===== config.mk =====
export PLATFORM = asap7
export DESIGN_NAME = master_out_port_flat
export DESIGN_NICKNAME = d
export VERILOG_FILES = /design/src/rtl/bus_pkg.sv /design/src/rtl/master_out_port_if.sv /design/src/rtl/master_out_port_piso_shift.sv /design/src/rtl/master_out_port.sv /design/src/flat_wrapper.sv
export SDC_FILE = /design/constraint.sdc
export NUM_CORES = 1
export LEC_CHECK = 0
export BUFFER_PORTS_ARGS = -buffer_cell BUFx4_ASAP7_75t_R
export CAP_MARGIN = 20
export CORE_MARGIN = 2.5
export CORE_UTILIZATION = 54
export CORNER = BC
export CTS_BUF_LIST = BUFx4_ASAP7_75t_R
export CTS_CLUSTER_SIZE = 28
export DETAILED_ROUTE_END_ITERATION = 6
export HOLD_SLACK_MARGIN = 12.0
export PLACE_DENSITY = 0.8
export SLEW_MARGIN = 5
export SYNTH_ARGS = -nofsm -noshare
export SYNTH_HDL_FRONTEND = slang
export SYNTH_SLANG_ARGS = --single-unit

===== constraint.sdc =====
# times in ps, capacitances in fF
create_clock -name clk -period 220 [get_ports clk]
set_clock_uncertainty 15 [all_clocks]
set_input_delay 22 -clock clk [delete_from_list [all_inputs] [get_ports clk]]
set_output_delay 22 -clock clk [all_outputs]
set_load 3 [all_outputs]

===== src/rtl/bus_pkg.sv =====
// Shared definitions for the serial system bus: field widths, burst
// descriptor layout and the master transmit FSM encoding.
package bus_pkg;
    localparam int ADDR_WIDTH     = 12;
    localparam int DATA_WIDTH     = 8;
    localparam int BURST_WIDTH    = 13;
    localparam int BURST_EN       = 0;
    localparam int BURST_LEN_LSB  = 1;
    localparam int BURST_LEN_MSB  = BURST_WIDTH - 1;
    localparam int BEAT_CNT_WIDTH = BURST_LEN_MSB - BURST_LEN_LSB + 1;

    typedef enum logic [2:0] {
        ST_IDLE,
        ST_REQ,
        ST_SEND,
        ST_BURST_REQ,
        ST_BURST_SEND,
        ST_DONE
    } state_t;

    typedef struct packed {
        logic [ADDR_WIDTH-1:0] addr;
        logic                  write;
        logic                  read;
    } req_t;

    // Number of extra beats that follow the first one.
    function automatic logic [BEAT_CNT_WIDTH-1:0] burst_len(input logic [BURST_WIDTH-1:0] b);
        return b[BURST_LEN_MSB:BURST_LEN_LSB];
    endfunction
endpackage


===== src/rtl/master_out_port_if.sv =====
// Serial bus lines between the master output port and the slave input port.
interface master_out_port_if;
    import bus_pkg::*;

    logic                   master_valid;
    logic                   slave_ready;
    logic                   master_ready;
    logic                   tx_addr;
    logic                   tx_data;
    logic                   write_en;
    logic                   read_en;
    logic [BURST_WIDTH-1:0] burst;

    modport master (
        output master_valid, master_ready, tx_addr, tx_data, write_en, read_en, burst,
        input  slave_ready
    );

    modport slave (
        input  master_valid, master_ready, tx_addr, tx_data, write_en, read_en, burst,
        output slave_ready
    );
endinterface


===== src/rtl/master_out_port_piso_shift.sv =====
// Parallel-load, LSB-first serialiser. Bit 0 appears on q the cycle after load;
// once the last bit has been shown, further shifts drive q low.
module piso_shift #(
    parameter int WIDTH = 8
) (
    input  logic             clk,
    input  logic             reset,
    input  logic             load,
    input  logic             shift,
    input  logic [WIDTH-1:0] din,
    output logic             q,
    output logic             done
);
    localparam int CW = $clog2(WIDTH);

    logic [WIDTH-1:0] sr;
    logic [CW-1:0]    cnt;

    always_ff @(posedge clk) begin
        if (reset) begin
            sr  <= '0;
            cnt <= '0;
            q   <= 1'b0;
        end else if (load) begin
            q   <= din[0];
            sr  <= din >> 1;
            cnt <= CW'(WIDTH - 1);
        end else if (shift) begin
            if (cnt != '0) begin
                q   <= sr[0];
                sr  <= sr >> 1;
                cnt <= cnt - CW'(1);
            end else begin
                q   <= 1'b0;
            end
        end
    end

    // High while the final bit (or nothing) is on q.
    assign done = (cnt == '0);
endmodule


===== src/rtl/master_out_port.sv =====
// Master-side transmit port: handshakes each beat with the slave and serialises
// the address once and the write data per beat, LSB first.
module master_out_port
    import bus_pkg::*;
(
    input  logic                   clk,
    input  logic                   reset,
    input  logic                   start,
    input  logic [ADDR_WIDTH-1:0]  addr_in,
    input  logic [DATA_WIDTH-1:0]  data_in,
    input  logic [BURST_WIDTH-1:0] burst_in,
    input  logic                   write_in,
    input  logic                   read_in,
    input  logic                   rd_ready_in,
    output logic                   beat_ack,
    output logic                   busy,
    output logic                   done,
    master_out_port_if.master      bus
);
    state_t                    state, next;
    req_t                      req_q;
    logic [BURST_WIDTH-1:0]    burst_q;
    logic [BEAT_CNT_WIDTH-1:0] beat_cnt;
    logic                      master_ready_q;

    logic accept, hs, beat_inc, addr_shift, data_shift;
    logic addr_load, data_load, addr_done, data_done;

    always_ff @(posedge clk) begin
        if (reset) state <= ST_IDLE;
        else       state <= next;
    end

    always_comb begin
        next       = state;
        accept     = 1'b0;
        hs         = 1'b0;
        beat_inc   = 1'b0;
        addr_shift = 1'b0;
        data_shift = 1'b0;
        case (state)
            ST_IDLE: begin
                if (start && (write_in || read_in)) begin
                    accept = 1'b1;
                    next   = ST_REQ;
                end
            end
            ST_REQ: begin
                if (bus.slave_ready) begin
                    hs   = 1'b1;
                    next = ST_SEND;
                end
            end
            ST_SEND: begin
                addr_shift = 1'b1;
                data_shift = 1'b1;
                if (addr_done) begin
                    if (burst_q[BURST_EN] && req_q.write && (burst_len(burst_q) != '0))
                        next = ST_BURST_REQ;
                    else
                        next = ST_DONE;
                end
            end
            ST_BURST_REQ: begin
                if (bus.slave_ready) begin
                    hs       = 1'b1;
                    beat_inc = 1'b1;
                    next     = ST_BURST_SEND;
                end
            end
            ST_BURST_SEND: begin
                data_shift = 1'b1;
                // Count is compared before it could ever step past the length.
                if (data_done)
                    next = (beat_cnt == burst_len(burst_q)) ? ST_DONE : ST_BURST_REQ;
            end
            ST_DONE: next = ST_IDLE;
            default: next = ST_IDLE;
        endcase
    end

    assign addr_load = hs && (state == ST_REQ);
    assign data_load = hs && req_q.write;

    always_ff @(posedge clk) begin
        if (reset) begin
            req_q          <= '0;
            burst_q        <= '0;
            beat_cnt       <= '0;
            beat_ack       <= 1'b0;
            master_ready_q <= 1'b0;
        end else begin
            beat_ack       <= data_load;
            master_ready_q <= rd_ready_in;
            if (accept) begin
                req_q.addr  <= addr_in;
                req_q.write <= write_in;
                req_q.read  <= read_in & ~write_in;
                burst_q     <= burst_in;
                beat_cnt    <= '0;
            end else if (state == ST_DONE) begin
                req_q   <= '0;
                burst_q <= '0;
            end
            if (beat_inc) beat_cnt <= beat_cnt + BEAT_CNT_WIDTH'(1);
        end
    end

    piso_shift #(.WIDTH(ADDR_WIDTH)) u_addr_sh (
        .clk   (clk),
        .reset (reset),
        .load  (addr_load),
        .shift (addr_shift),
        .din   (req_q.addr),
        .q     (bus.tx_addr),
        .done  (addr_done)
    );

    piso_shift #(.WIDTH(DATA_WIDTH)) u_data_sh (
        .clk   (clk),
        .reset (reset),
        .load  (data_load),
        .shift (data_shift),
        .din   (data_in),
        .q     (bus.tx_data),
        .done  (data_done)
    );

    assign bus.master_valid = (state == ST_REQ) || (state == ST_BURST_REQ);
    assign bus.master_ready = master_ready_q;
    assign bus.write_en     = req_q.write;
    assign bus.read_en      = req_q.read;
    assign bus.burst        = burst_q;
    assign busy             = (state != ST_IDLE);
    assign done             = (state == ST_DONE);
endmodule


===== src/flat_wrapper.sv =====
// flat-port wrapper written by rule: the top's interface ports become plain ports
module master_out_port_flat import bus_pkg::*;
  (clk, reset, start, addr_in, data_in, burst_in, write_in, read_in, rd_ready_in, beat_ack, busy, done, bus_master_valid, bus_master_ready, bus_tx_addr, bus_tx_data, bus_write_en, bus_read_en, bus_burst, bus_slave_ready);
  master_out_port_if bus_i ();
  input  logic clk;
  input  logic reset;
  input  logic start;
  input  logic [ADDR_WIDTH-1:0] addr_in;
  input  logic [DATA_WIDTH-1:0] data_in;
  input  logic [BURST_WIDTH-1:0] burst_in;
  input  logic write_in;
  input  logic read_in;
  input  logic rd_ready_in;
  output logic beat_ack;
  output logic busy;
  output logic done;
  output wire logic [$bits(bus_i.master_valid)-1:0] bus_master_valid;
  output wire logic [$bits(bus_i.master_ready)-1:0] bus_master_ready;
  output wire logic [$bits(bus_i.tx_addr)-1:0] bus_tx_addr;
  output wire logic [$bits(bus_i.tx_data)-1:0] bus_tx_data;
  output wire logic [$bits(bus_i.write_en)-1:0] bus_write_en;
  output wire logic [$bits(bus_i.read_en)-1:0] bus_read_en;
  output wire logic [$bits(bus_i.burst)-1:0] bus_burst;
  input wire logic [$bits(bus_i.slave_ready)-1:0] bus_slave_ready;
  assign bus_master_valid = bus_i.master_valid;
  assign bus_master_ready = bus_i.master_ready;
  assign bus_tx_addr = bus_i.tx_addr;
  assign bus_tx_data = bus_i.tx_data;
  assign bus_write_en = bus_i.write_en;
  assign bus_read_en = bus_i.read_en;
  assign bus_burst = bus_i.burst;
  assign bus_i.slave_ready = bus_slave_ready;
  master_out_port u_core (.clk(clk), .reset(reset), .start(start), .addr_in(addr_in), .data_in(data_in), .burst_in(burst_in), .write_in(write_in), .read_in(read_in), .rd_ready_in(rd_ready_in), .beat_ack(beat_ack), .busy(busy), .done(done), .bus(bus_i));
endmodule

Yosys cells after proc, flatten, opt, wreduce, memory -nomap -nowiden

Index checks and enable logic that the tools add are counted.

Word-level logic and storage cells: 97
Output and inout bits: 22
Flip-flop bits (word level): 71

$add $sub $neg: 3
Reductions and logical operators: 27
Eq/ne operators: 11
Multiplexer cells: 39
Bitwise logic cells: 2

Operators with widths:

| kind                    | number |
|---|---|
| $mux W11                | 3 |
| $mux W3                 | 10 |
| $mux W14                | 2 |
| $mux W13                | 2 |
| $mux W12                | 2 |
| $mux W7                 | 3 |
| $pmux W3 S5             | 1 |
| $mux W1                 | 13 |
| $add A12 B1 Y12 const B | 1 |
| $eq A12 B12 Y1          | 1 |
| $mux W4                 | 3 |
| $reduce_bool A12 Y1     | 1 |
| $reduce_bool A2 Y1      | 6 |
| $eq A3 B2 Y1 const B    | 2 |
| $eq A3 B3 Y1 const B    | 2 |
| $logic_not A3 Y1        | 2 |
| $ne A2 B1 Y1 const B    | 3 |
| $reduce_and A2 Y1       | 3 |
| $reduce_bool A3 Y1      | 2 |
| $reduce_or A2 Y1        | 3 |
| $logic_and A1 B1 Y1     | 5 |
| $reduce_and A5 Y1       | 1 |
| $logic_not A4 Y1        | 1 |
| $ne A2 B2 Y1 const B    | 2 |
| other kinds (7)         | 8 |

Logic depth before layout (Yosys ltp)

Gate-level depths: netlist of run 1.

Depth after elaboration: 6
Mapped depth: 8

Hierarchy

Synthesis of run 1 repeated with hierarchy kept, for this count alone.

Cell total of the unflattened synthesis: 456
Area, all modules: 58.539 µm²

Modules (own cells, without submodules):

| module                        | times used | cells each | area an instance (µm²) |
|---|---|---|---|
| master_out_port               | 1          | 294        | 35.604 |
| piso_shift (u_core.u_addr_sh) | 1          | 96         | 13.676 |
| piso_shift (u_core.u_data_sh) | 1          | 66         | 9.258 |

Worst setup path after synthesis of run 1

OpenSTA, ideal clock, no wires.

Kind: register to register
Start point: register u_core.beat_cnt[0]
End point: register u_core.beat_cnt[10]
Setup slack: -9.1 ps
Data arrival time: 198.8 ps
Setup time: 15.3 ps
Cell stages (with the launch flop): 6
Path buffers: 0
Period minus slack after synthesis: 229.1 ps
Required time: 189.7 ps
Path through: DFFHQNx1 > OR3x2 > OR4x1 > OR4x1 > XOR2x2 > AND3x2

Word-level cells in the longest chain between the ends: 2

RTL lines:

| element                  | line                   | text |
|---|---|---|
| start: declaration       | master_out_port.sv:23  | `logic [BEAT_CNT_WIDTH-1:0] beat_cnt;` |
| start signal: assignment | master_out_port.sv:105 | `if (beat_inc) beat_cnt <= beat_cnt + BEAT_CNT_WIDTH'(1);` |
| $add A12 B1 Y12          | master_out_port.sv:105 |  |
| $mux W12                 | master_out_port.sv:105 |  |

Every way passes these cells.
A chain may end at the register's enable or synchronous reset.

Worst setup path in the final report of run 1

Start point: register u_core.state[2]
End point: output done

Word-level cells in the longest chain between the ends: 1

RTL lines:

| element                  | line                   | text |
|---|---|---|
| start: declaration       | master_out_port.sv:20  | `state_t state, next;` |
| start signal: assignment | master_out_port.sv:31  | `else state <= next;` |
| $eq A3 B3 Y1             | master_out_port.sv:135 | `assign done = (state == ST_DONE);` |
| end: declaration         | flat_wrapper.sv:16     | `output logic done;` |

Every way passes these cells.

==> flow_summary.yaml, run 1 <==
status:
  status: "finished clean"
die:
  die_area_um2: 227
  rows: 36
  core_um2: 97.1
  die_w_um: 15.1
  initial_core_util: 0.564
  io-pin-count: 62
  die_h_um: 15.1
worst_setup_path:
  worst-path-buf-inv: 3
  crit_slowest_cell: "DFFHQNx1"
  crit_type: "reg2out"
  crit_path_start: "u_core.state[2]"
  cp.arrival_ps: 181
  endpoint: "done"
  worstRegToRegCells: 9
  rr_startpoint: "u_core.state[0]"
  r2r_end: "u_core.req_q[13]"
  crit_path_end_kind: "output port"
  crit_cells: 4
  crit_path_start_kind: "register"
  reg2reg_setup_slack_ps: 3
  crit_required_ps: 183
  worstPathCellList: "INVx2 > BUFx3 > AND3x2 > BUFx4"
  cp_top_family: "buffers and inverters"
  cpPeakStageDelay_ps: 45
  cp_max_fo: 8
sta:
  max_freq_mhz: 4590
  fin_crit_ps: 218
  slew_headroom: 0.766
  slew_viol_final: 0
  fin_hold_ws_ps: 13.9
  post-route-period-util: 0.989
  hold_violations: 0
  rsz0062_at_grt: "yes"
  worst_pin_slew_ps: 74.8
  setup_slack_ps: 2.33
  tns_ps: 0
  final-setup-viol-count: 0
power:
  switchingPower_uw: 639
  p_leak_nw: 51.5
  vdd_ir_drop_max_v: 0.00843
  power.density_nw_per_um2: 24600
  p_int_mw: 1.19
  clock_power_share: 0.163
  switching_share: 0.350
  p_total_mw: 1.82
  seqPwrFrac: 0.372
  comb_power_share: 0.465
finish:
  final_area_um2: 74.1
  drive_gt1_frac: 0.521
  fillCellCount: 421
  multi_input_area_um2: 29.9
  antennaDiodeCount: 0
  seqCellArea_um2: 20.7
  final_common_cell: "BUFx2"
  final_nets: 663
  final_cell_mix: "BUFx2 (127), BUFx4 (70), DFFHQNx1 (69), NAND2x1 (42), AOI21x1 (42)"
  syn_to_final_growth_pct: 35.4
global_route:
  overflow: 0
  grt_first_pass_wirelength_mm: 2.14
  grt_start_max_net_pins: 28
  grt_usage: 0.0715
  first_global_vias: 4421
synthesis:
  ys_types: 32
  ys.flop_type: "DFFHQNx1"
  synth_seq_cells: 71
  ys_warn_count: 1
  synthCells: 426
  syn_nets: 466
  avgSynthCellArea_um2: 0.129
  ys_seq_area_frac: 0.378
  yosys-top-cells-area: "DFFHQNx1 (38%), AOI21x1 (8.9%), NAND2x1 (6.7%)"
  synth.top_cell.area_share: 0.378
  async_reset_ff_frac: 0
  syn-cell-area_um2: 54.7
  yosysTopAreaCell: "DFFHQNx1"
placed_design:
  portBuffers: 61
  place_ws_ps: 14.6
  place_area_um2: 62.9
  hpwl_um: 827
  gp_congestion: 0.559
route:
  drt_iter0_drc: 154
  vias: 4638
  drcViolationCount: 0
  vias_per_cell: 6.63
  wl_per_cell_um: 1.94
  antenna_left: 0
  wirelength_mm: 1.36
  first_pass_iters: 4
cts:
  h-tree-depth: 3
  cts_root_buf: "BUFx4"
  cts_buffer_depth: 2
  clk_pin_slew_ps: 18
  cts_tree: "built"
  clk_latency_ps: 48
  cts_buffers: 9
  cts_sinks: 71
hold_path:
  hold_path.class: "in2reg"
flow_run:
  maxCapViolations: 0
==> cell type report <==
type                    instances  share of cell area
flip-flops and latches         71               0.280
clock buffers                   9              0.0124
well taps                      72              0.0283
inverters                      37              0.0220
clock inverters                 7             0.00649
repair buffers                216               0.247
multi-input cells             288               0.404
==> synthesized netlist by cell type (6+ instances only) <==
cell,count
AND2x2,25
AND3x1,12
AND4x1,12
AO221x1,10
AOI21x1,42
BUFx2,24
DFFHQNx1,71
INVx1,36
NAND2x1,42
NOR2x1,12
OA211x2,11
OA21x2,20
OAI21x1,6
OR2x2,12
OR3x1,41
OR4x1,9
XNOR2x2,14
==> worst min-delay path by stage <==
stage / startpoint / to / slack (ps) / cells after the start
2_1_floorplan: rd_ready_in / u_core.bus.master_ready / 9 / 1
3_3_place_gp: rd_ready_in / u_core.bus.master_ready / 27 / 2
3_5_place_dp: rd_ready_in / u_core.bus.master_ready / 27 / 2
4_1_cts: data_in[1] / u_core.u_data_sh.sr[0] / -8 / 3
5_1_grt: read_in / u_core.beat_cnt[4] / 12 / 4
6_report: read_in / u_core.beat_cnt[4] / 14 / 4
==> worst reg2reg max path: stages, from the launching register on <==
cell and delay [ps]:
DFFHQNx1 41, BUFx3 16, BUFx3 16, AND3x2 26
AND2x4 19, BUFx12f 17, NAND2x1 20, BUFx2 17
AOI21x1 8, BUFx2 15
==> repair_timing <==
action / 4_1_cts / 5_1_grt
hold buffers: 116 / 11
resized for setup: 1 / 7
setup endpoints to repair: 1 / 21
hold endpoints to repair: 59 / 13
setup buffers: 2 / 1
==> logic make-up after synthesis <==
| group | Yosys count | synth area share |
|---|---|---|
| and+or+nand+nor | 172 | 0.284 |
| AOI/OAI and AO/OA | 99 | 0.211 |
| DFF | 71 | 0.378 |
| buffers and inverters | 67 | 0.0767 |
| xor gates and xnor gates | 17 | 0.0498 |
==> through the flow <==
stage,instances,utilization
3_5_place_dp,554,0.648
3_3_place_gp,554,0.648
2_1_floorplan,426,-
6_report,700,0.764
5_1_grt,700,0.764
4_1_cts,688,0.751
==> power by group through the flow <==
stage / Sequential (mW) / Combinational, mW / Clock (mW)
finish: 0.679 / 0.848 / 0.296
global route: 0.682 / 0.880 / 0.312
CTS: 0.677 / 0.813 / 0.297
detailed placement: 0.698 / 0.718 / 0
global placement: 0.697 / 0.711 / 0
floorplan: 0.687 / 0.584 / 0
==> sequential cells by signal (all words and copies together), names as in the netlist, 3 cells and up <==
signal / count
u_core.u_data_sh.cnt: 3
u_core.bus.burst: 13
u_core.u_data_sh.sr: 7
u_core.u_addr_sh.sr: 11
u_core.req_q: 12
u_core.beat_cnt: 12
u_core.u_addr_sh.cnt: 4
u_core.state: 3
==> layer usage <==
metal  vias up  global-route usage  wire [µm]
M1        1852                   -          -
M2        2452               0.147        480
M3         297               0.144        665
M4          37              0.0392        173
M5           0              0.0177         38
M6           0                   0          0
M7           -                   0          0
Note: power is estimated with default switching activity, not from simulation.
==> run 2: changes to the inputs <==
--- a/config.mk
+++ b/config.mk
@@ -14,4 +14,5 @@
 export CTS_CLUSTER_SIZE = 28
 export DETAILED_ROUTE_END_ITERATION = 6
+export GPL_TIMING_DRIVEN = 0
 export HOLD_SLACK_MARGIN = 12.0
 export PLACE_DENSITY = 0.8
--- a/constraint.sdc
+++ b/constraint.sdc
@@ -4,3 +4,3 @@
 set_input_delay 22 -clock clk [delete_from_list [all_inputs] [get_ports clk]]
 set_output_delay 22 -clock clk [all_outputs]
-set_load 3 [all_outputs]
+set_load 5 [all_outputs]
==> run 2 against run 1 <==
  * Wire length fell by 2.4%
  * Cell count grew 0.29%
  * Setup slack improved by 0.085 ps
  * Non-clock buffer count rose by 2
  * Maximum frequency is essentially flat
  * Combinational power is 2% higher
  * Sequential share of layout area is 0.077 points lower
  * Power grew 0.64%
  * Critical path depth grew 3
  * Core utilization increased by 0.21 points
  * Cell area increased by 0.28%
  * Hold slack improved by 0.32 ps
==> flow_summary.yaml, run 2 (synthesis gave the netlist of run 1 again) <==
status:
  status: "finished clean"
cts:
  cts_sinks: 71
  clk_pin_slew_ps: 18
  cts_buffers: 9
  cts_buffer_depth: 2
  h-tree-depth: 3
  cts_root_buf: "BUFx4"
  cts_tree: "built"
  clk_latency_ps: 48
finish:
  final_cell_mix: "BUFx2 (127), DFFHQNx1 (69), BUFx4 (67), NAND2x1 (42), AOI21x1 (42)"
  antennaDiodeCount: 0
  final_area_um2: 74.3
  largest_register_ffs: 13
  syn_to_final_growth_pct: 35.8
  fillCellCount: 452
  drive_gt1_frac: 0.525
  final_nets: 665
  final_common_cell: "BUFx2"
global_route:
  grt_usage: 0.0705
  first_global_vias: 4275
  grt_start_max_net_pins: 13
  overflow: 0
  grt_first_pass_wirelength_mm: 2.12
die:
  die_w_um: 15.1
  core_um2: 97.1
  initial_core_util: 0.564
  die_area_um2: 227
  die_h_um: 15.1
  io-pin-count: 62
  rows: 36
route:
  antenna_left: 0
  drt_iter0_drc: 180
  wirelength_mm: 1.33
  drcViolationCount: 0
  wl_per_cell_um: 1.89
  vias_per_cell: 6.51
  vias: 4567
  first_pass_iters: 3
worst_setup_path:
  cp.arrival_ps: 242
  cp_max_fo: 6
  crit_type: "reg2reg"
  crit_path_start_kind: "register"
  crit_path_end_kind: "register"
  rr_startpoint: "u_core.state[2]"
  crit_path_start: "u_core.state[2]"
  crit_required_ps: 244
placed_design:
  hpwl_um: 865
  portBuffers: 60
  place_ws_ps: -10.7
  place_area_um2: 63.0
  gp_congestion: 0.561
sta:
  setup_slack_ps: 2.42
  post-route-period-util: 0.989
  hold_violations: 0
  final-setup-viol-count: 0
  slew_headroom: 0.813
  slew_viol_final: 0
  max_freq_mhz: 4600
  worst_pin_slew_ps: 59.8
  fin_crit_ps: 218
power:
  p_leak_nw: 51.1
  vdd_ir_drop_max_v: 0.00832
  power.density_nw_per_um2: 24700
hold_path:
  hp-start: "bus_slave_ready"
  hold_path.class: "in2reg"
flow_run:
  maxCapViolations: 0
## run 2: what timing repair did
action	CTS	global route
resized for setup	11	6
pin swaps	2	2
setup buffers	7	16
endpoints found under the hold margin	62	1
endpoints found under the setup margin	8	14
hold buffers	105	1
## run 2: layout make-up
class                      instances  area, µm²  area share
sequential                        71       20.7       0.279
tap                               72       2.10      0.0282
multi-input combinational        288       29.9       0.402
clock buffer                       9      0.919      0.0124
inverter                          37       1.65      0.0222
timing repair buffer             189       16.0       0.215
buffer                            29       2.64      0.0355
clock inverter                     7      0.467     0.00628
## run 2: where the power goes
group,switching [mW],internal (mW)
Clock,0.184,0.111
Combinational,0.412,0.454
Sequential,0.0594,0.615
Total,0.655,1.18
## run 2: per-stage QoR
stage / hold WS (ps) / cells / utilization / total power, mW / TNS, ps
global route: 13.5 / 702 / 0.766 / 1.89 / -1.52
floorplan: 9.15 / 426 / - / 1.29 / -2.67
detailed placement: 26.8 / 558 / 0.649 / 1.43 / -16.9
CTS: 13.1 / 686 / 0.751 / 1.77 / 0
finish: 14.2 / 702 / 0.766 / 1.84 / 0
global placement: 26.6 / 558 / 0.649 / 1.42 / -9.37
## run 2: per-layer routing
| metal | global-route usage | vias to the layer above | routed length, µm | part of all wire |
|---|---|---|---|---|
| M6 | 0 | 0 | 0 | 0 |
| M2 | 0.151 | 2396 | 473 | 0.36 |
| M5 | 0.0221 | 0 | 39 | 0.029 |
| M7 | 0 | - | 0 | 0 |
| M4 | 0.0404 | 28 | 186 | 0.14 |
| M1 | - | 1856 | - | - |
| M3 | 0.131 | 287 | 625 | 0.47 |
## run 2: path summary, 6_finish.rpt
path | to | slack, ps | depth (start not counted)
worst max-delay path | u_core.beat_cnt[10] | 2 | 7
worst max register to register | u_core.beat_cnt[10] | 2 | 7
worst min-delay path | u_core.u_addr_sh.cnt[1] | 14 | 4
worst min register to register | u_core.u_addr_sh.sr[10] | 29 | 2
## run 2: critical path, cell delays in order (launching register included)
cell and delay, ps:
DFFHQNx1 44, INVx2 10, BUFx6f 15, OR4x1 25, BUFx6f 15, OR4x1 35, XOR2x2 29, AND3x2 20
==> run 3: changes to the inputs <==
==> constraint.sdc (replaced) <==
# times in ps, capacitances in fF
create_clock -name clk -period 220 [get_ports clk]
set_clock_uncertainty 15 [all_clocks]
set_input_delay 33 -clock clk [delete_from_list [all_inputs] [get_ports clk]]
set_output_delay 33 -clock clk [all_outputs]
set_load 5 [all_outputs]
==> run 3 against run 2 <==
  * Register-to-register slack about the same
  * Combinational power about the same
  * First-iteration DRC count up 4.4%
  * Non-clock buffer count down 36
  * Hold slack worse by 0.27 ps
  * Flip-flop and latch count unchanged
  * Clock power about the same
  * Cell count down 5.1%
  * Wire length down 4.5%
  * Sequential power about the same
  * Core utilization down 2.3 points
  * Power up 0.11%
  * Critical path type unchanged
  * Critical endpoint is now u_core.u_data_sh.q
  * Largest cell class unchanged
==> flow_summary.yaml, run 3 (synthesis gave the netlist of run 1 again) <==
route:
  drt_iter0_drc: 188
  wl_per_cell_um: 1.90
  antenna_left: 0
  wirelength_mm: 1.27
  vias: 4376
  first_pass_iters: 4
  vias_per_cell: 6.57
  drcViolationCount: 0
placed_design:
  place_ws_ps: -10.7
  portBuffers: 60
  hpwl_um: 865
  gp_congestion: 0.561
  dp.cells: 558
worst_setup_path:
  r2r_end: "u_core.u_data_sh.q"
  crit_path_end_kind: "register"
  crit_required_ps: 246
  cp.arrival_ps: 245
  crit_type: "reg2reg"
  reg2reg_setup_slack_ps: 1
  cp_max_fo: 10
  crit_path_start_kind: "register"
  worstRegToRegCells: 9
  rr_startpoint: "u_core.state[2]"
finish:
  syn_to_final_growth_pct: 31.7
  final_nets: 629
  largest_register_ffs: 13
  fillCellCount: 494
  antennaDiodeCount: 0
  final_common_cell: "BUFx2"
  drive_gt1_frac: 0.497
  final_cell_mix: "BUFx2 (93), DFFHQNx1 (69), BUFx4 (67), NAND2x1 (42), AOI21x1 (42)"
  layout.cells.non_filler: 666
cts:
  cts_root_buf: "BUFx4"
  cts_buffer_depth: 2
  cts_tree: "built"
  h-tree-depth: 3
  clk_pin_slew_ps: 19
  cts_buffers: 9
  clk_latency_ps: 48
  cts_sinks: 71
flow_run:
  maxCapViolations: 0
power:
  comb_power_share: 0.471
  switching_share: 0.357
  p_leak_nw: 49.7
  p_int_mw: 1.18
  power.density_nw_per_um2: 25500
  seqPwrFrac: 0.368
  switchingPower_uw: 656
  clock_power_share: 0.161
  vdd_ir_drop_max_v: 0.00760
hold_path:
  hp-start: "addr_in[8]"
  hold_path.class: "in2reg"
  min_path_cells: 5
  min_to: "u_core.req_q[10]"
sta:
  worst_pin_slew_ps: 54.7
  setup_slack_ps: 1.04
  slew_viol_final: 0
  hold_violations: 0
  post-route-period-util: 0.995
  fin_crit_ps: 219
  tns_ps: 0
  rsz0062_at_grt: "yes"
  final-setup-viol-count: 0
  slew_headroom: 0.829
  max_freq_mhz: 4570
die:
  io-pin-count: 62
  die_w_um: 15.1
  core_um2: 97.1
  die_h_um: 15.1
  initial_core_util: 0.564
  rows: 36
  die_area_um2: 227
global_route:
  grt_usage: 0.0682
  grt_start_max_net_pins: 13
  overflow: 0
  first_global_vias: 4146
  grt_first_pass_wirelength_mm: 2.05
status:
  status: "finished clean"
run 3: cell count changes in the layout (fill, tap and decap cells not counted), sizes merged:
cell | previous run | this run
BUF | 227 | 191
run 3: repair_timing:
action                                  4_1_cts  5_1_grt
resized for setup                            15       14
hold buffers                                 77        0
hold endpoints to repair                     54        0
setup buffers                                13        6
endpoints found under the setup margin        9       21
pin swaps                                     2        7
run 3: worst max-delay path, stage by stage (launching register included):
cell and delay [ps]:
DFFHQNx1 43, BUFx3 16, BUFx6f 15, XOR2x2 26, AND3x1 20, BUFx6f 16, BUFx12f 14, AO21x1 13
OA211x2 19, BUFx2 13
run 3: through the flow:
stage	power, mW	area, µm²	hold WS (ps)	utilization
6_report	1.84	72.1	13.9	0.742
5_1_grt	1.89	72.1	12.6	0.742
4_1_cts	1.80	71.6	13.2	0.737
3_5_place_dp	1.43	63.0	29.2	0.649
3_3_place_gp	1.42	63.0	29.0	0.649
2_1_floorplan	1.29	54.8	20.2	-
run 3: worst max path at each step:
stage,cells after the start,start,end,slack (ps)
after floorplan,5,u_core.beat_cnt[0],u_core.beat_cnt[10],-3
after global placement,5,u_core.beat_cnt[0],u_core.beat_cnt[10],-9
after detailed placement,5,u_core.beat_cnt[0],u_core.beat_cnt[10],-11
after CTS,5,u_core.state[0],busy,0.6
after global routing,9,u_core.state[2],u_core.u_data_sh.q,-4
final,9,u_core.state[2],u_core.u_data_sh.q,1
run 3: cell type report:
| class | count | area (µm²) | share of cell area |
|---|---|---|---|
| multi-input combinational | 288 | 30.0 | 0.417 |
| sequential | 71 | 20.7 | 0.288 |
| timing repair buffer | 156 | 13.7 | 0.190 |
| buffer | 26 | 2.51 | 0.0348 |
| tap | 72 | 2.10 | 0.0291 |
| inverter | 37 | 1.66 | 0.0231 |
| clock buffer | 9 | 0.919 | 0.0127 |
| clock inverter | 7 | 0.467 | 0.00647 |
run 3: power by group through the flow:
stage | Combinational, mW | Clock [mW] | Sequential, mW
after global placement | 0.728 | 0 | 0.696
after detailed placement | 0.735 | 0 | 0.697
after CTS | 0.831 | 0.295 | 0.676
final | 0.866 | 0.296 | 0.676
after floorplan | 0.605 | 0 | 0.687
after global routing | 0.902 | 0.310 | 0.680
run 3: layer usage:
metal,up-vias,GRT usage,wire (µm)
M1,1784,-,-
M2,2303,0.150,473
M3,260,0.124,581
M4,29,0.0378,167
M5,0,0.0227,42
M6,0,0,0
M7,-,0,0
